--- config.mk ---
export PLATFORM = ihp-sg13g2
export DESIGN_NAME = gcd
export DESIGN_NICKNAME = d
export VERILOG_FILES = /design/src/rtl/gcd_pkg.sv /design/src/rtl/gcd_chk.sv /design/src/rtl/gcd_datapath.sv /design/src/rtl/gcd.sv
export SDC_FILE = /design/constraint.sdc
export NUM_CORES = 1
export LEC_CHECK = 0
export ABC_AREA = 0
export BUFFER_PORTS_ARGS = -buffer_cell sg13g2_buf_2
export CAP_MARGIN = 40
export CORE_ASPECT_RATIO = 1.1
export CORE_MARGIN = 20
export CORE_UTILIZATION = 55
export CTS_CLUSTER_DIAMETER = 60
export DETAILED_ROUTE_END_ITERATION = 8
export PLACE_DENSITY = 0.76
export SYNTH_ARGS = -nofsm -noshare
export SYNTH_HDL_FRONTEND = slang
export SYNTH_HIERARCHICAL = 1
export SYNTH_SLANG_ARGS = --single-unit
--- constraint.sdc ---
create_clock -name clk -period 3.35 [get_ports clk]
set_input_delay 0.67 -clock clk [delete_from_list [all_inputs] [get_ports clk]]
set_output_delay 0.67 -clock clk [all_outputs]
set_load 0.01 [all_outputs]
--- src/rtl/gcd_pkg.sv ---
// Shared types and constants for the iterative GCD engine.
// Optional checker build: define GCD_ASSERT_EN.
package gcd_pkg;

  localparam int GCD_W = 16;

  // Operand field positions inside the packed in_data word
  localparam int A_MSB = 2 * GCD_W - 1;
  localparam int A_LSB = GCD_W;
  localparam int B_MSB = GCD_W - 1;
  localparam int B_LSB = 0;

  typedef enum logic [1:0] {
    IDLE = 2'd0,
    BUSY = 2'd1,
    DONE = 2'd2
  } gcd_state_t;

  function automatic logic [GCD_W-1:0] field_a(input logic [2*GCD_W-1:0] d);
    return d[A_MSB:A_LSB];
  endfunction

  function automatic logic [GCD_W-1:0] field_b(input logic [2*GCD_W-1:0] d);
    return d[B_MSB:B_LSB];
  endfunction

endpackage

--- src/rtl/gcd_chk.sv ---
// Simulation-only checkers for the GCD engine; compiled only with GCD_ASSERT_EN.
// Shadow copies of the operands live here so the default build carries none.
`ifdef GCD_ASSERT_EN
module gcd_dp_chk
  import gcd_pkg::*;
(
  input logic             clk,
  input logic             reset,
  input logic             load_i,
  input logic             step_i,
  input logic [GCD_W-1:0] a_i,
  input logic [GCD_W-1:0] b_i,
  input logic [GCD_W-1:0] x_i,
  input logic [GCD_W-1:0] y_i,
  input logic [GCD_W-1:0] result_i
);

  logic [GCD_W-1:0] a_sh_q, b_sh_q, x_prev_q, y_prev_q;
  logic             stepped_q, done_q;

  // Shadow operands and previous-cycle x/y history.
  always_ff @(posedge clk) begin
    if (reset) begin
      a_sh_q    <= {GCD_W{1'b0}};
      b_sh_q    <= {GCD_W{1'b0}};
      x_prev_q  <= {GCD_W{1'b0}};
      y_prev_q  <= {GCD_W{1'b0}};
      stepped_q <= 1'b0;
      done_q    <= 1'b0;
    end else begin
      if (load_i) begin
        a_sh_q <= a_i;
        b_sh_q <= b_i;
      end
      x_prev_q  <= x_i;
      y_prev_q  <= y_i;
      stepped_q <= step_i;
      done_q    <= step_i && ((x_i == {GCD_W{1'b0}}) || (y_i == {GCD_W{1'b0}}));
    end
  end

  // x and y may not both grow, and the finished result must divide both operands.
  always @(posedge clk) begin
    if (!reset) begin
      if (stepped_q) begin
        assert (!((x_i > x_prev_q) && (y_i > y_prev_q)))
          else $error("gcd: x and y both increased in a step");
      end
      if (done_q) begin
        assert ((result_i == {GCD_W{1'b0}}) ?
                ((a_sh_q == {GCD_W{1'b0}}) && (b_sh_q == {GCD_W{1'b0}})) :
                (((a_sh_q % result_i) == {GCD_W{1'b0}}) && ((b_sh_q % result_i) == {GCD_W{1'b0}})))
          else $error("gcd: result %0d does not divide %0d and %0d", result_i, a_sh_q, b_sh_q);
      end
    end
  end

endmodule

module gcd_fsm_chk (
  input logic clk,
  input logic reset,
  input logic idle_i,
  input logic accept_i
);

  // Operands may only be taken while idle.
  always @(posedge clk) begin
    if (!reset) begin
      assert (!accept_i || idle_i)
        else $error("gcd: operand accept outside IDLE");
    end
  end

endmodule
`endif

--- src/rtl/gcd_datapath.sv ---
// x/y/result registers with compare, subtract and zero-detect for the GCD engine.
// Optional checker build: define GCD_ASSERT_EN.
module gcd_datapath
  import gcd_pkg::*;
(
  input  logic             clk,
  input  logic             reset,
  input  logic             load_i,
  input  logic             step_i,
  input  logic [GCD_W-1:0] a_i,
  input  logic [GCD_W-1:0] b_i,
  output logic             x_zero_o,
  output logic             y_zero_o,
  output logic [GCD_W-1:0] result_o
);

  logic [GCD_W-1:0] x_q, x_d;
  logic [GCD_W-1:0] y_q, y_d;
  logic [GCD_W-1:0] result_q, result_d;
  logic             x_zero_s, y_zero_s, x_gt_y_s;

  assign x_zero_s = (x_q == {GCD_W{1'b0}});
  assign y_zero_s = (y_q == {GCD_W{1'b0}});
  assign x_gt_y_s = (x_q > y_q);

  // Next-state: load operands, or take one subtraction / finish step.
  always_comb begin
    x_d      = x_q;
    y_d      = y_q;
    result_d = result_q;
    if (load_i) begin
      x_d = a_i;
      y_d = b_i;
    end else if (step_i) begin
      if (y_zero_s) begin
        result_d = x_q;
      end else if (x_zero_s) begin
        result_d = y_q;
      end else if (x_gt_y_s) begin
        x_d = x_q - y_q;
      end else begin
        y_d = y_q - x_q;
      end
    end else begin
      x_d = x_q;
    end
  end

  // Datapath registers.
  always_ff @(posedge clk) begin
    if (reset) begin
      x_q      <= {GCD_W{1'b0}};
      y_q      <= {GCD_W{1'b0}};
      result_q <= {GCD_W{1'b0}};
    end else begin
      x_q      <= x_d;
      y_q      <= y_d;
      result_q <= result_d;
    end
  end

  assign x_zero_o = x_zero_s;
  assign y_zero_o = y_zero_s;
  assign result_o = result_q;

`ifdef GCD_ASSERT_EN
  gcd_dp_chk u_dp_chk (
    .clk      (clk),
    .reset    (reset),
    .load_i   (load_i),
    .step_i   (step_i),
    .a_i      (a_i),
    .b_i      (b_i),
    .x_i      (x_q),
    .y_i      (y_q),
    .result_i (result_q)
  );
`endif

endmodule

--- src/rtl/gcd.sv ---
// Iterative subtractive GCD engine: ready/valid operand input, level-valid result output.
// Optional checker build: define GCD_ASSERT_EN.
module gcd
  import gcd_pkg::*;
(
  input  logic               clk,
  input  logic               reset,
  input  logic               in_valid,
  input  logic [2*GCD_W-1:0] in_data,
  output logic               in_ready,
  output logic               out_valid,
  output logic [GCD_W-1:0]   out_data
);

  gcd_state_t       state_q;
  logic             in_ready_q, out_valid_q;
  logic             load_s, step_s;
  logic             x_zero_s, y_zero_s;
  logic [GCD_W-1:0] result_s;

  // Datapath controls decoded from the current state.
  always_comb begin
    load_s = 1'b0;
    step_s = 1'b0;
    case (state_q)
      IDLE:    load_s = in_valid;
      BUSY:    step_s = 1'b1;
      DONE:    load_s = 1'b0;
      default: load_s = 1'b0;
    endcase
  end

  // Control FSM; handshake outputs are registered alongside the state.
  always_ff @(posedge clk) begin
    if (reset) begin
      state_q     <= IDLE;
      in_ready_q  <= 1'b1;
      out_valid_q <= 1'b0;
    end else begin
      case (state_q)
        IDLE: begin
          if (in_valid) begin
            state_q    <= BUSY;
            in_ready_q <= 1'b0;
          end
        end
        BUSY: begin
          if (x_zero_s || y_zero_s) begin
            state_q     <= DONE;
            out_valid_q <= 1'b1;
          end
        end
        DONE: begin
          // A producer still holding in_valid must release it before the next job
          if (!in_valid) begin
            state_q     <= IDLE;
            in_ready_q  <= 1'b1;
            out_valid_q <= 1'b0;
          end
        end
        default: begin
          state_q     <= IDLE;
          in_ready_q  <= 1'b1;
          out_valid_q <= 1'b0;
        end
      endcase
    end
  end

  gcd_datapath u_datapath (
    .clk      (clk),
    .reset    (reset),
    .load_i   (load_s),
    .step_i   (step_s),
    .a_i      (field_a(in_data)),
    .b_i      (field_b(in_data)),
    .x_zero_o (x_zero_s),
    .y_zero_o (y_zero_s),
    .result_o (result_s)
  );

  assign in_ready  = in_ready_q;
  assign out_valid = out_valid_q;
  assign out_data  = result_s;

`ifdef GCD_ASSERT_EN
  gcd_fsm_chk u_fsm_chk (
    .clk      (clk),
    .reset    (reset),
    .idle_i   (state_q == IDLE),
    .accept_i (load_s)
  );
`endif

endmodule

==> summary.md, run 1 <==
| Metric | Value |
|---|---|
| Crit path kind | flop to flop |
| Number of global-route vias before repair | between 4,000 and 5,000 |
| Worst Setup Start Kind | flop |
| Setup bufs post-CTS | 0 |
| Final Hold Fails | 0 |
| Worst hold start | out_valid$_SDFFE_PP0P_ |
| R2R cell count | 12 |
| WP data arrival | between 2 and 2.5 ns |
| Num ports | 53 |
| Sequential area share after synthesis | 0.3222 |
| Main combinational cell family by area after synthesis | simple AND/OR/NAND/NOR gates |
| Fillers | between 800 and 900 |
| Core area | approximately 14,000 um2 |
| Fin nets | 720 |
| Minimum clock period after layout | between 2 and 2.5 ns |
| Pin count of the biggest net entering global routing | 9 |
| Root buf cell | buf_4 |
| Switch share | 0.3522 |
| Power Density | 269.5 nW/um2 |
| Drt total wl | around 16,000 um |
| Clk sinks | 52 |
| Worst Hold Depth | 2 |
| XOR/XNOR share of the synthesized area | 0.09915 |
| CTS Buffer Depth | 2 |
| Post-route cell area | between 8000 and 9000 um2 |
| Max_slew headroom | 0.7694 |
| Simple-Gate Fraction of Synth Area | 0.2880 |
| Die Y | approximately 170 um |
| Area contributors post-synth | dfrbpq_1 (32%), a21oi_1 (7.6%), o21ai_1 (6.9%), xnor2_1 (6.4%), nand2_1 (6.2%) |
| Area fraction of the dominant cell type after synthesis | 0.3222 |
| Remaining DRCs | 0 |
| Share of cells above drive strength 1 | 0.1208 |
| Number of buffers created by CTS | 9 |
| Initial antenna violation count | 0 |
| Hold-fix buffers at CTS | 0 |
| Detail Placement HPWL | ~13,000 um |
| H-tree levels | 3 |
| Worst Setup SP | u_datapath/x_q[6]$_SDFFE_PP0P_ |
| Final count of pins violating max slew | 0 |
| Die W | between 150 and 200 um |
| Crit path max fanout | 8 |
| Clock Power Share | 0.109 |
| Status | finished, final reports clean |
| Maximum vdd drop | between 3 and 4 mV |
| Routed vias/inst | between 6 and 7 |
| Main flop type after synthesis | dfrbpq_1 |
| Final setup margin | about 1 ns |
| Most numerous cell in the Yosys netlist | nand2_1 |
| Area delta synth->final | 6.840% |
| Rows | 32 |
| Mapped Avg Cell Area | 13.33 um2 |
| Setup_tns | 0 ns |
| DP Worst Slack | 1.111 ns |
| Worst clock skew | ~0.0076 ns |
| Critical Path Sink Type | flop |
| Leak pwr | about 350 nW |
| Slew @ Worst Pin | ~0.58 ns |
| Compound-gate portion of the synthesized area | 0.1742 |
| Area post-placement | 8294 um2 |
| CTS tree | built |
| Initial Util | 0.5745 |
| Synth unique cells | slightly above 40 |
| CTS clk-pin slew, worst paths | 0.06 ns |
| Unrepaired setup endpoints after global routing | no |
| Die Area | roughly 26,000 um2 |
| Synthesized area | ~8000 um2 |
| FMAX | roughly 430 MHz |
| Worst path required time | roughly 3.5 ns |
| # setup viols final | 0 |
| TAP cells | 0 |
| Crit share post-route | 0.6934 |
| Maxcap violations | 0 |
| Cell internal pwr | between 1 and 1.5 mW |
| Sw power | about 0.8 mW |
| Reg2reg start | u_datapath/x_q[6]$_SDFFE_PP0P_ |
| GRT Overall Usage | 0.08597 |
| Routed len/inst | ~24 um |
| Mux cell area share after synthesis | 0.009410 |
| First drt pass iteration count | 4 |
| Synth area leader | dfrbpq_1 |
| Via count | about 4,200 |
| Quantity of gates resized following cts | 0 |
| Routed Antenna Nets | 0 |
| First-pass GRT wire length | 25,920 um |
| Diodes inserted | 0 |
| Commonest cells in the netlist | nand2_1 (67), a21oi_1 (66), o21ai_1 (60), nor2_1 (59), dfrbpq_1 (52) |
| Flop pwr share | 0.456 |
| Worst-skew pair later-pin latency | 0.24 ns |
| Gr ovfl total | 0 |
| #FFs+latches synth | 52 |
| Max-fanout violation count | 0 |
| Yosys warns | 4 |
| GPL Wtd Cong | slightly above 0.5 |
| Port bufs | 52 |
| Logic pwr share | 0.436 |
| Cells after Synth | between 500 and 600 |
| Hold WC Path Type | flop to flop |
| DRT iter0 DRCs | 321 |
## worst max-delay path, stage by stage, from the launching register on
cell and delay [ns]:
dfrbpq_1 0.21, buf_1 0.18, nor2b_1 0.20, a21oi_1 0.13, o21ai_1 0.06, nor2b_1 0.13
a221oi_1 0.12, o21ai_1 0.49, inv_2 0.17, buf_1 0.16, and3_1 0.11, mux2_1 0.12
nor4_2 0.11
## cells in the final DEF, fill, tap and decap left out, drive strengths merged, types with 6 or more instances in the layout
master  netlist  final
a21o          6      6
a21oi        67     67
a221oi        6      6
buf          55     95
dfrbpq       52     52
inv          24     28
nand2        67     67
nand2b       28     28
nand3        17     17
nand4         6      6
nor2         64     64
nor2b        24     24
nor3         15     15
nor4         16     16
o21ai        60     60
tiehi         2     52
xnor2        35     35
xor2         19     19
## power groups by stage
| stage | Sequential [mW] | Combinational, mW | Clock, mW |
|---|---|---|---|
| after global placement | 1.04 | 0.959 | 0 |
| after global routing | 1.04 | 1.08 | 0.281 |
| after floorplan | 0.990 | 0.869 | 0 |
| after CTS | 1.03 | 0.975 | 0.258 |
| final | 1.04 | 0.992 | 0.248 |
| after detailed placement | 1.05 | 0.969 | 0 |
## flip-flops by register name (all words and copies together) (netlist names)
name / cells
state_q: 2
u_datapath/x_q: 16
u_datapath/y_q: 16
in_ready: 1
out_valid: 1
u_datapath/result_o: 16
## path summary, 6_finish.rpt
kind / to / slack, ns
min: out_valid$_SDFFE_PP0P_ / 0.32
max: u_datapath/y_q[11]$_SDFFE_PP0P_ / 1.03
max reg2reg: u_datapath/y_q[11]$_SDFFE_PP0P_ / 1.03
min reg2reg: out_valid$_SDFFE_PP0P_ / 0.32
## layer usage
layer / up-vias / track usage / routed length (um)
Metal3: 142 / 0.1402 / 7366
Metal5: - / 0.001524 / 91
Metal4: 7 / 0.001228 / 791
Metal2: 1904 / 0.2080 / 8012
Metal1: 2157 / - / -
## through the flow
step / utilization / total power [mW] / cells / hold slack, ns
final: 0.6138 / 2.276 / 687 / 0.3216
after global routing: 0.6138 / 2.409 / 687 / 0.3448
after CTS: 0.6138 / 2.267 / 687 / 0.3270
after detailed placement: 0.6027 / 2.016 / 674 / 0.3112
after global placement: 0.6027 / 2.003 / 674 / 0.3009
after floorplan: - / 1.860 / 643 / 0.3045
## logic make-up (layout without fill, tap and decap cells)
family	count (synthesis)	count (layout)
XOR/XNOR	54	54
multiplexers	4	4
AND/OR/NAND/NOR	258	258
AO/OA/AOI/OAI	144	144
other	2	52
buffers and inverters	79	123
flip-flops	52	52
## layout make-up
cell class / instances / area (um2) / area share
repair buffers: 86 / 718.5 / 0.08507
multi-input cells: 460 / 4512 / 0.5343
flip-flops and latches: 52 / 2547 / 0.3016
inverters: 24 / 137.9 / 0.01633
clock inverters: 4 / 21.77 / 0.002578
clock buffers: 9 / 130.6 / 0.01547
tie cells: 52 / 377.4 / 0.04468
Power figures use the tool's default switching activity.
==> inputs of run 2 (changes only) <==
--- a/config.mk
+++ b/config.mk
@@ -5,7 +5,7 @@
 export SDC_FILE = /design/constraint.sdc
 export NUM_CORES = 1
 export LEC_CHECK = 0
-export ABC_AREA = 0
+export ABC_AREA = 1
 export BUFFER_PORTS_ARGS = -buffer_cell sg13g2_buf_2
 export CAP_MARGIN = 40
 export CORE_ASPECT_RATIO = 1.1
==> constraint.sdc (replaced) <==
create_clock -name clk -period 2.2 [get_ports clk]
set_input_delay 0.44 -clock clk [delete_from_list [all_inputs] [get_ports clk]]
set_output_delay 0.44 -clock clk [all_outputs]
set_load 0.01 [all_outputs]
==> run 2 against run 1 <==
Net effect: synthesized cell count grew 14%; die area shrank 1.6%; clock skew grew 0.0077 ns; flip-flop and latch count is the same; non-clock buffer count grew 4; cell count grew 17%; combinational power grew to 3.2 times the previous value; via count grew 11%.
==> summary.md, run 2 <==
| Metric | Value |
|---|---|
| Metal3 wire len | 7809 um |
| Routed Antenna Nets | 0 |
| Minimum clock period after layout | 1.958 ns |
| Synth unique cells | 29 |
| Unrepaired setup endpoints after global routing | no |
| Initial Util | 0.5668 |
| Number of buffers created by CTS | 9 |
| Maximum vdd drop | 13.14 mV |
| Root buf cell | buf_4 |
| Worst Hold Margin | 0.2993 ns |
| Commonest cells in the netlist | nand2_1 (155), inv_1 (77), a21oi_1 (75), nor2_1 (70), dfrbpq_1 (52) |
| Worst Setup Start Kind | flop |
| Num ports | 53 |
| Drt total wl | 17,790 um |
| Max_slew headroom | 0.8596 |
| Die W | between 150 and 200 um |
| WP data arrival | 2.08 ns |
| Main flop type after synthesis | dfrbpq_1 |
| Highest routed layer | Metal5 |
| Mapped Avg Cell Area | 11.42 um2 |
| GPL Wtd Cong | about 0.53 |
| Fin nets | roughly 840 |
| Diodes inserted | 0 |
| CTS tree | built |
| First-pass GRT wire length | 28,290 um |
| Area delta synth->final | 12.98% |
| Share of cells above drive strength 1 | 0.1318 |
| Hold-fix buffers at CTS | 0 |
| FMAX | 510.8 MHz |
| Slew @ Worst Pin | around 0.35 ns |
| Hold WC Path Type | flop to flop |
| Via count | between 4,000 and 5,000 |
| Clk sinks | 52 |
| H-tree levels | 3 |
| DRT iter0 DRCs | 384 |
| Setup bufs post-CTS | 0 |
| Crit path kind | flop to flop |
| Number of global-route vias before repair | 4,518 |
| Pin count of the biggest net entering global routing | 9 |
| Die Area | 25,160 um2 |
| Crit path max fanout | 7 |
| Most frequent cells in the layout | nand2_1 (155), inv_1 (81), a21oi_1 (75) |
| Worst clock skew | 0.01532 ns |
| Max-fanout violation count | 0 |
| TAP cells | 0 |
| Metal4 WL post-DR | about 960 um |
| Remaining DRCs | 0 |
| Maxcap violations | 0 |
| GRT Overall Usage | 0.09731 |
| Worst-skew pair later-pin latency | around 0.24 ns |
| CTS Buffer Depth | 2 |
| Status | finished, final reports clean |
| First drt pass iteration count | 4 |
| Gr ovfl total | 0 |
| Leak pwr | ~330 nW |
| Synth area leader | dfrbpq_1 |
| Metal2 Routed Length | between 8000 and 9000 um |
| Crit share post-route | 0.8899 |
| Yosys warns | 4 |
| Area fraction of the dominant cell type after synthesis | 0.3294 |
| Most numerous cell in the Yosys netlist | nand2_1 |
| Critical Path Sink Type | flop |
| Detail Placement HPWL | between 10,000 and 15,000 um |
| Commonest non-fill, non-tap cell in the layout | nand2_1 |
| Worst path required time | approximately 2.3 ns |
| Routed vias/inst | ~5.8 |
| Area contributors post-synth | dfrbpq_1 (33%), nand2_1 (15%), a21oi_1 (8.8%), nor2_1 (6.6%), nand3_1 (5.7%) |
| Sequential area share after synthesis | 0.3294 |
| Final Hold Fails | 0 |
| Cells after Synth | around 680 |
| #FFs+latches synth | 52 |
| Synthesized area | ~7700 um2 |
| CTS clk-pin slew, worst paths | 0.06 ns |
| Rows | 32 |
| Die Y | between 150 and 200 um |
| Power Density | a little over 600 nW/um2 |
| Quantity of gates resized following cts | 0 |
| Port bufs | 52 |
| Fillers | between 800 and 900 |
| Core area | roughly 14,000 um2 |
| Routed len/inst | roughly 22 um |
| Final count of pins violating max slew | 0 |
| # setup viols final | 0 |
| Initial antenna violation count | 0 |
| Setup_tns | 0 ns |
==> run 2: changes by cell type in the layout (fill, tap and decap cells not counted), moves of 14 or more <==
cell / change
nand2_2: +28
nand3_1: +32
xnor2_1: -26
nor2b_1: +14
xor2_1: -17
inv_1: +55
nand2_1: +88
o21ai_1: -22
nand2b_1: -16
==> run 2: through the flow <==
stage                     instances  cell area (um2)  setup WS [ns]  total power [mW]    util
after floorplan                 727             8096         0.6864             4.226       -
after detailed placement        791             8584         0.2760             4.969  0.6291
after global placement          791             8584         0.2670             4.921  0.6291
after CTS                       804             8736         0.2576             5.363  0.6403
after global routing            804             8736        0.08140             5.835  0.6403
final                           804             8736         0.2421             5.397  0.6403
==> run 2: metal layers <==
metal,up-vias,global-route usage
Metal2,2089,0.2549
Metal4,2,0
Metal3,176,0.1489
Metal1,2407,-
Metal5,-,0
==> run 2: path summary, 6_finish.rpt <==
check / slack, ns / cells after the start / startpoint / end
max: 0.24 / 17 / u_datapath/x_q[5]$_SDFFE_PP0P_ / u_datapath/x_q[15]$_SDFFE_PP0P_
min: 0.30 / 2 / out_valid$_SDFFE_PP0P_ / out_valid$_SDFFE_PP0P_
max reg2reg: 0.24 / 17 / u_datapath/x_q[5]$_SDFFE_PP0P_ / u_datapath/x_q[15]$_SDFFE_PP0P_
min reg2reg: 0.30 / 2 / out_valid$_SDFFE_PP0P_ / out_valid$_SDFFE_PP0P_
==> run 2: critical path, cell delays in order (launching register included) <==
cell      delay (ns)
dfrbpq_1        0.27
inv_1           0.07
nand2_1         0.09
nand2_2         0.13
nor2_2          0.12
inv_1           0.05
nand2b_1        0.06
nand3_1         0.17
nand2_2         0.09
nand2_2         0.06
nand2_2         0.05
nand2_2         0.05
nand2_2         0.04
nand3_1         0.10
nand2_2         0.13
buf_1           0.20
nand2_1         0.10
nor2b_1         0.08
==> run 2: layout make-up <==
type | instances | area (um2) | share of cell area
Clock buffer | 9 | 130.6 | 0.01495
Inverter | 86 | 488.1 | 0.05587
Tie cell | 52 | 377.4 | 0.04320
Multi-Input combinational cell | 511 | 4424 | 0.5063
Clock inverter | 4 | 21.77 | 0.002492
Timing Repair Buffer | 90 | 747.5 | 0.08557
Sequential cell | 52 | 2547 | 0.2916
==> run 2: cell families (layout without fill, tap and decap cells) <==
| kind of cell | after synthesis | in the layout | synth area share |
|---|---|---|---|
| DFF | 52 | 52 | 0.3294 |
| xor gates and xnor gates | 11 | 11 | 0.02065 |
| buffers and inverters | 112 | 189 | 0.09667 |
| AOI/OAI and AO/OA | 129 | 129 | 0.1567 |
| other | 2 | 52 | 0.001877 |
| and+or+nand+nor | 371 | 371 | 0.3947 |
==> run 2: power by group <==
group / switching (mW) / total, mW / internal, mW
Combinational: 2.04 / 3.19 / 1.15
Clock: 0.223 / 0.380 / 0.157
Sequential: 0.207 / 1.83 / 1.62
Total: 2.47 / 5.40 / 2.93
==> inputs of run 3 (changes only) <==
--- a/config.mk
+++ b/config.mk
@@ -13,7 +13,8 @@
 export CORE_UTILIZATION = 55
 export CTS_CLUSTER_DIAMETER = 60
 export DETAILED_ROUTE_END_ITERATION = 8
-export PLACE_DENSITY = 0.76
+export PLACE_DENSITY = 0.79
+export RECOVER_POWER = 25
 export SYNTH_ARGS = -nofsm -noshare
 export SYNTH_HDL_FRONTEND = slang
 export SYNTH_HIERARCHICAL = 1
==> constraint.sdc (replaced) <==
create_clock -name clk -period 1.7 [get_ports clk]
set_input_delay 0.34 -clock clk [delete_from_list [all_inputs] [get_ports clk]]
set_output_delay 0.34 -clock clk [all_outputs]
set_load 0.01 [all_outputs]
==> run 3 against run 2 <==
Net effect: wire length is 8.2% higher; worst setup slack worse by 0.19 ns; maximum frequency increased by 19%; flip-flop and latch count did not move; sequential power grew 28%; clock power rose by 29%; first-iteration DRC count increased by 5.2%; utilization up 6.3 points.
==> summary.md, run 3 (synthesis gave the netlist of run 2 again) <==
| Metric | Value |
|---|---|
| Hold-fix buffers at CTS | 0 |
| Metal3 wire len | between 8000 and 9000 um |
| Metal2 Routed Length | between 9000 and 10,000 um |
| Flop2flop setup slack | a little under 0.05 ns |
| Worst Setup Start Kind | flop |
| Diodes inserted | 0 |
| Die Area | approximately 25,000 um2 |
| Initial Util | 0.5668 |
| Rows | 32 |
| Metal4 WL post-DR | between 1500 and 2000 um |
| Worst Hold Margin | 0.2501 ns |
| Crit path kind | flop to flop |
| Drt total wl | between 15,000 and 20,000 um |
| WP data arrival | 1.76 ns |
| First-pass GRT wire length | between 20,000 and 30,000 um |
| Area delta synth->final | 24.12% |
| FMAX | approximately 610 MHz |
| Detail Placement HPWL | around 15,000 um |
| DRT iter0 DRCs | approximately 400 |
| Worst path required time | ~1.8 ns |
| Crit path max fanout | 5 |
| Die Y | approximately 160 um |
| Via count | 5,152 |
| Routed len/inst | ~22 um |
| GPL Wtd Cong | approximately 0.53 |
| CTS clk-pin slew, worst paths | about 0.05 ns |
| Final count of pins violating max slew | 0 |
| Crit share post-route | 0.9715 |
| Crit path to | u_datapath/x_q[12]$_SDFFE_PP0P_ |
| H-tree levels | 3 |
| Minimum clock period after layout | around 1.7 ns |
| Number of buffers created by CTS | 9 |
| Power Density | between 800 and 900 nW/um2 |
| R2R cell count | 13 |
| GRT Overall Usage | 0.09922 |
| Fin nets | between 900 and 1,000 |
| Port bufs | 52 |
| Leak pwr | a little under 300 nW |
| Max_slew headroom | 0.8847 |
| Hold WC Path Type | input port to flop |
| Num ports | 53 |
| Pin count of the biggest net entering global routing | 9 |
| # setup viols final | 0 |
| Commonest non-fill, non-tap cell in the layout | nand2_1 |
| Initial antenna violation count | 0 |
| Worst-skew pair later-pin latency | ~0.24 ns |
| Status | finished, final reports clean |
| Critical Path Sink Type | flop |
| Core area | approximately 14,000 um2 |
| Share of cells above drive strength 1 | 0.1912 |
| Reg2reg start | u_datapath/y_q[14]$_SDFFE_PP0P_ |
| Remaining DRCs | 0 |
| CTS Buffer Depth | 2 |
| Die W | between 150 and 200 um |
| CTS tree | built |
| First drt pass iteration count | 6 |
| Gr ovfl total | 0 |
| Maximum vdd drop | around 14 mV |
| TAP cells | 0 |
| Routed Antenna Nets | 0 |
| Area post-placement | approximately 9000 um2 |
| Post-route cell area | ~9600 um2 |
| Slew @ Worst Pin | between 0.2 and 0.3 ns |
| Clk sinks | between 50 and 60 |
| Most frequent cells in the layout | nand2_1 (137), buf_1 (120), a21oi_1 (74) |
| Routed vias/inst | about 5.8 |
| Max-fanout violation count | 0 |
| Number of global-route vias before repair | about 4,700 |
| Worst clock skew | 0.01608 ns |
| Root buf cell | buf_4 |
| Reg2reg end | u_datapath/x_q[12]$_SDFFE_PP0P_ |
| Final Hold Fails | 0 |
| Maxcap violations | 0 |
| Worst Setup SP | u_datapath/y_q[14]$_SDFFE_PP0P_ |
run 3: layout make-up:
cell class	instances	area (um2)
clock buffers	9	130.6
multi-input cells	511	4565
flip-flops and latches	52	2582
clock inverters	4	21.77
fillers	729	4046
tie cells	52	377.4
inverters	86	502.6
repair buffers	170	1419
run 3: per-layer routing:
metal | global-route usage | up-vias | part of all wire
Metal1 | - | 2572 | -
Metal2 | 0.2618 | 2286 | 0.49
Metal3 | 0.1490 | 285 | 0.42
Metal4 | 0.001871 | 9 | 0.093
Metal5 | 0 | - | 0.00094
run 3: stage by stage:
step           utilization  instances  setup slack, ns  setup TNS (ns)  power [mW]
2_1_floorplan            -        727           0.1864               0       5.469
3_3_place_gp        0.6589        836          0.03744               0       6.622
3_5_place_dp        0.6589        836         -0.01782        -0.08143       6.759
4_1_cts             0.6709        849         0.004795               0       7.264
5_1_grt             0.7035        884         -0.06337         -0.6280       8.430
6_report            0.7035        884          0.04849               0       7.856
run 3: worst max-delay path: stages, from the launching register on:
cell and delay, ns:
dfrbpq_1 0.22, inv_1 0.06, nor2_1 0.07, nor2_2 0.08, inv_1 0.07, nor2_2 0.09
and2_1 0.12, nor2b_2 0.11, nand4_1 0.17, nand3_1 0.12, nand2_2 0.14, buf_8 0.12
nand2_1 0.05, nor2b_2 0.11
run 3: worst min-delay path by stage:
stage,start,endpoint,slack (ns),cells after the start
detailed placement,out_valid$_SDFFE_PP0P_,out_valid$_SDFFE_PP0P_,0.29,2
global route,reset,out_valid$_SDFFE_PP0P_,0.23,2
global placement,out_valid$_SDFFE_PP0P_,out_valid$_SDFFE_PP0P_,0.29,2
finish,reset,out_valid$_SDFFE_PP0P_,0.25,2
CTS,reset,out_valid$_SDFFE_PP0P_,0.24,2
floorplan,out_valid$_SDFFE_PP0P_,out_valid$_SDFFE_PP0P_,0.30,2
run 3: timing repair:
action,in CTS,in global routing
gates resized for setup,6,66
pin swaps,1,17
setup buffers,0,35
setup endpoints to repair,13,32
run 3: power breakdown:
part	total [mW]	switching, mW	internal, mW
logic	5.03	3.05	1.97
registers	2.34	0.210	2.13
clock network	0.489	0.286	0.203
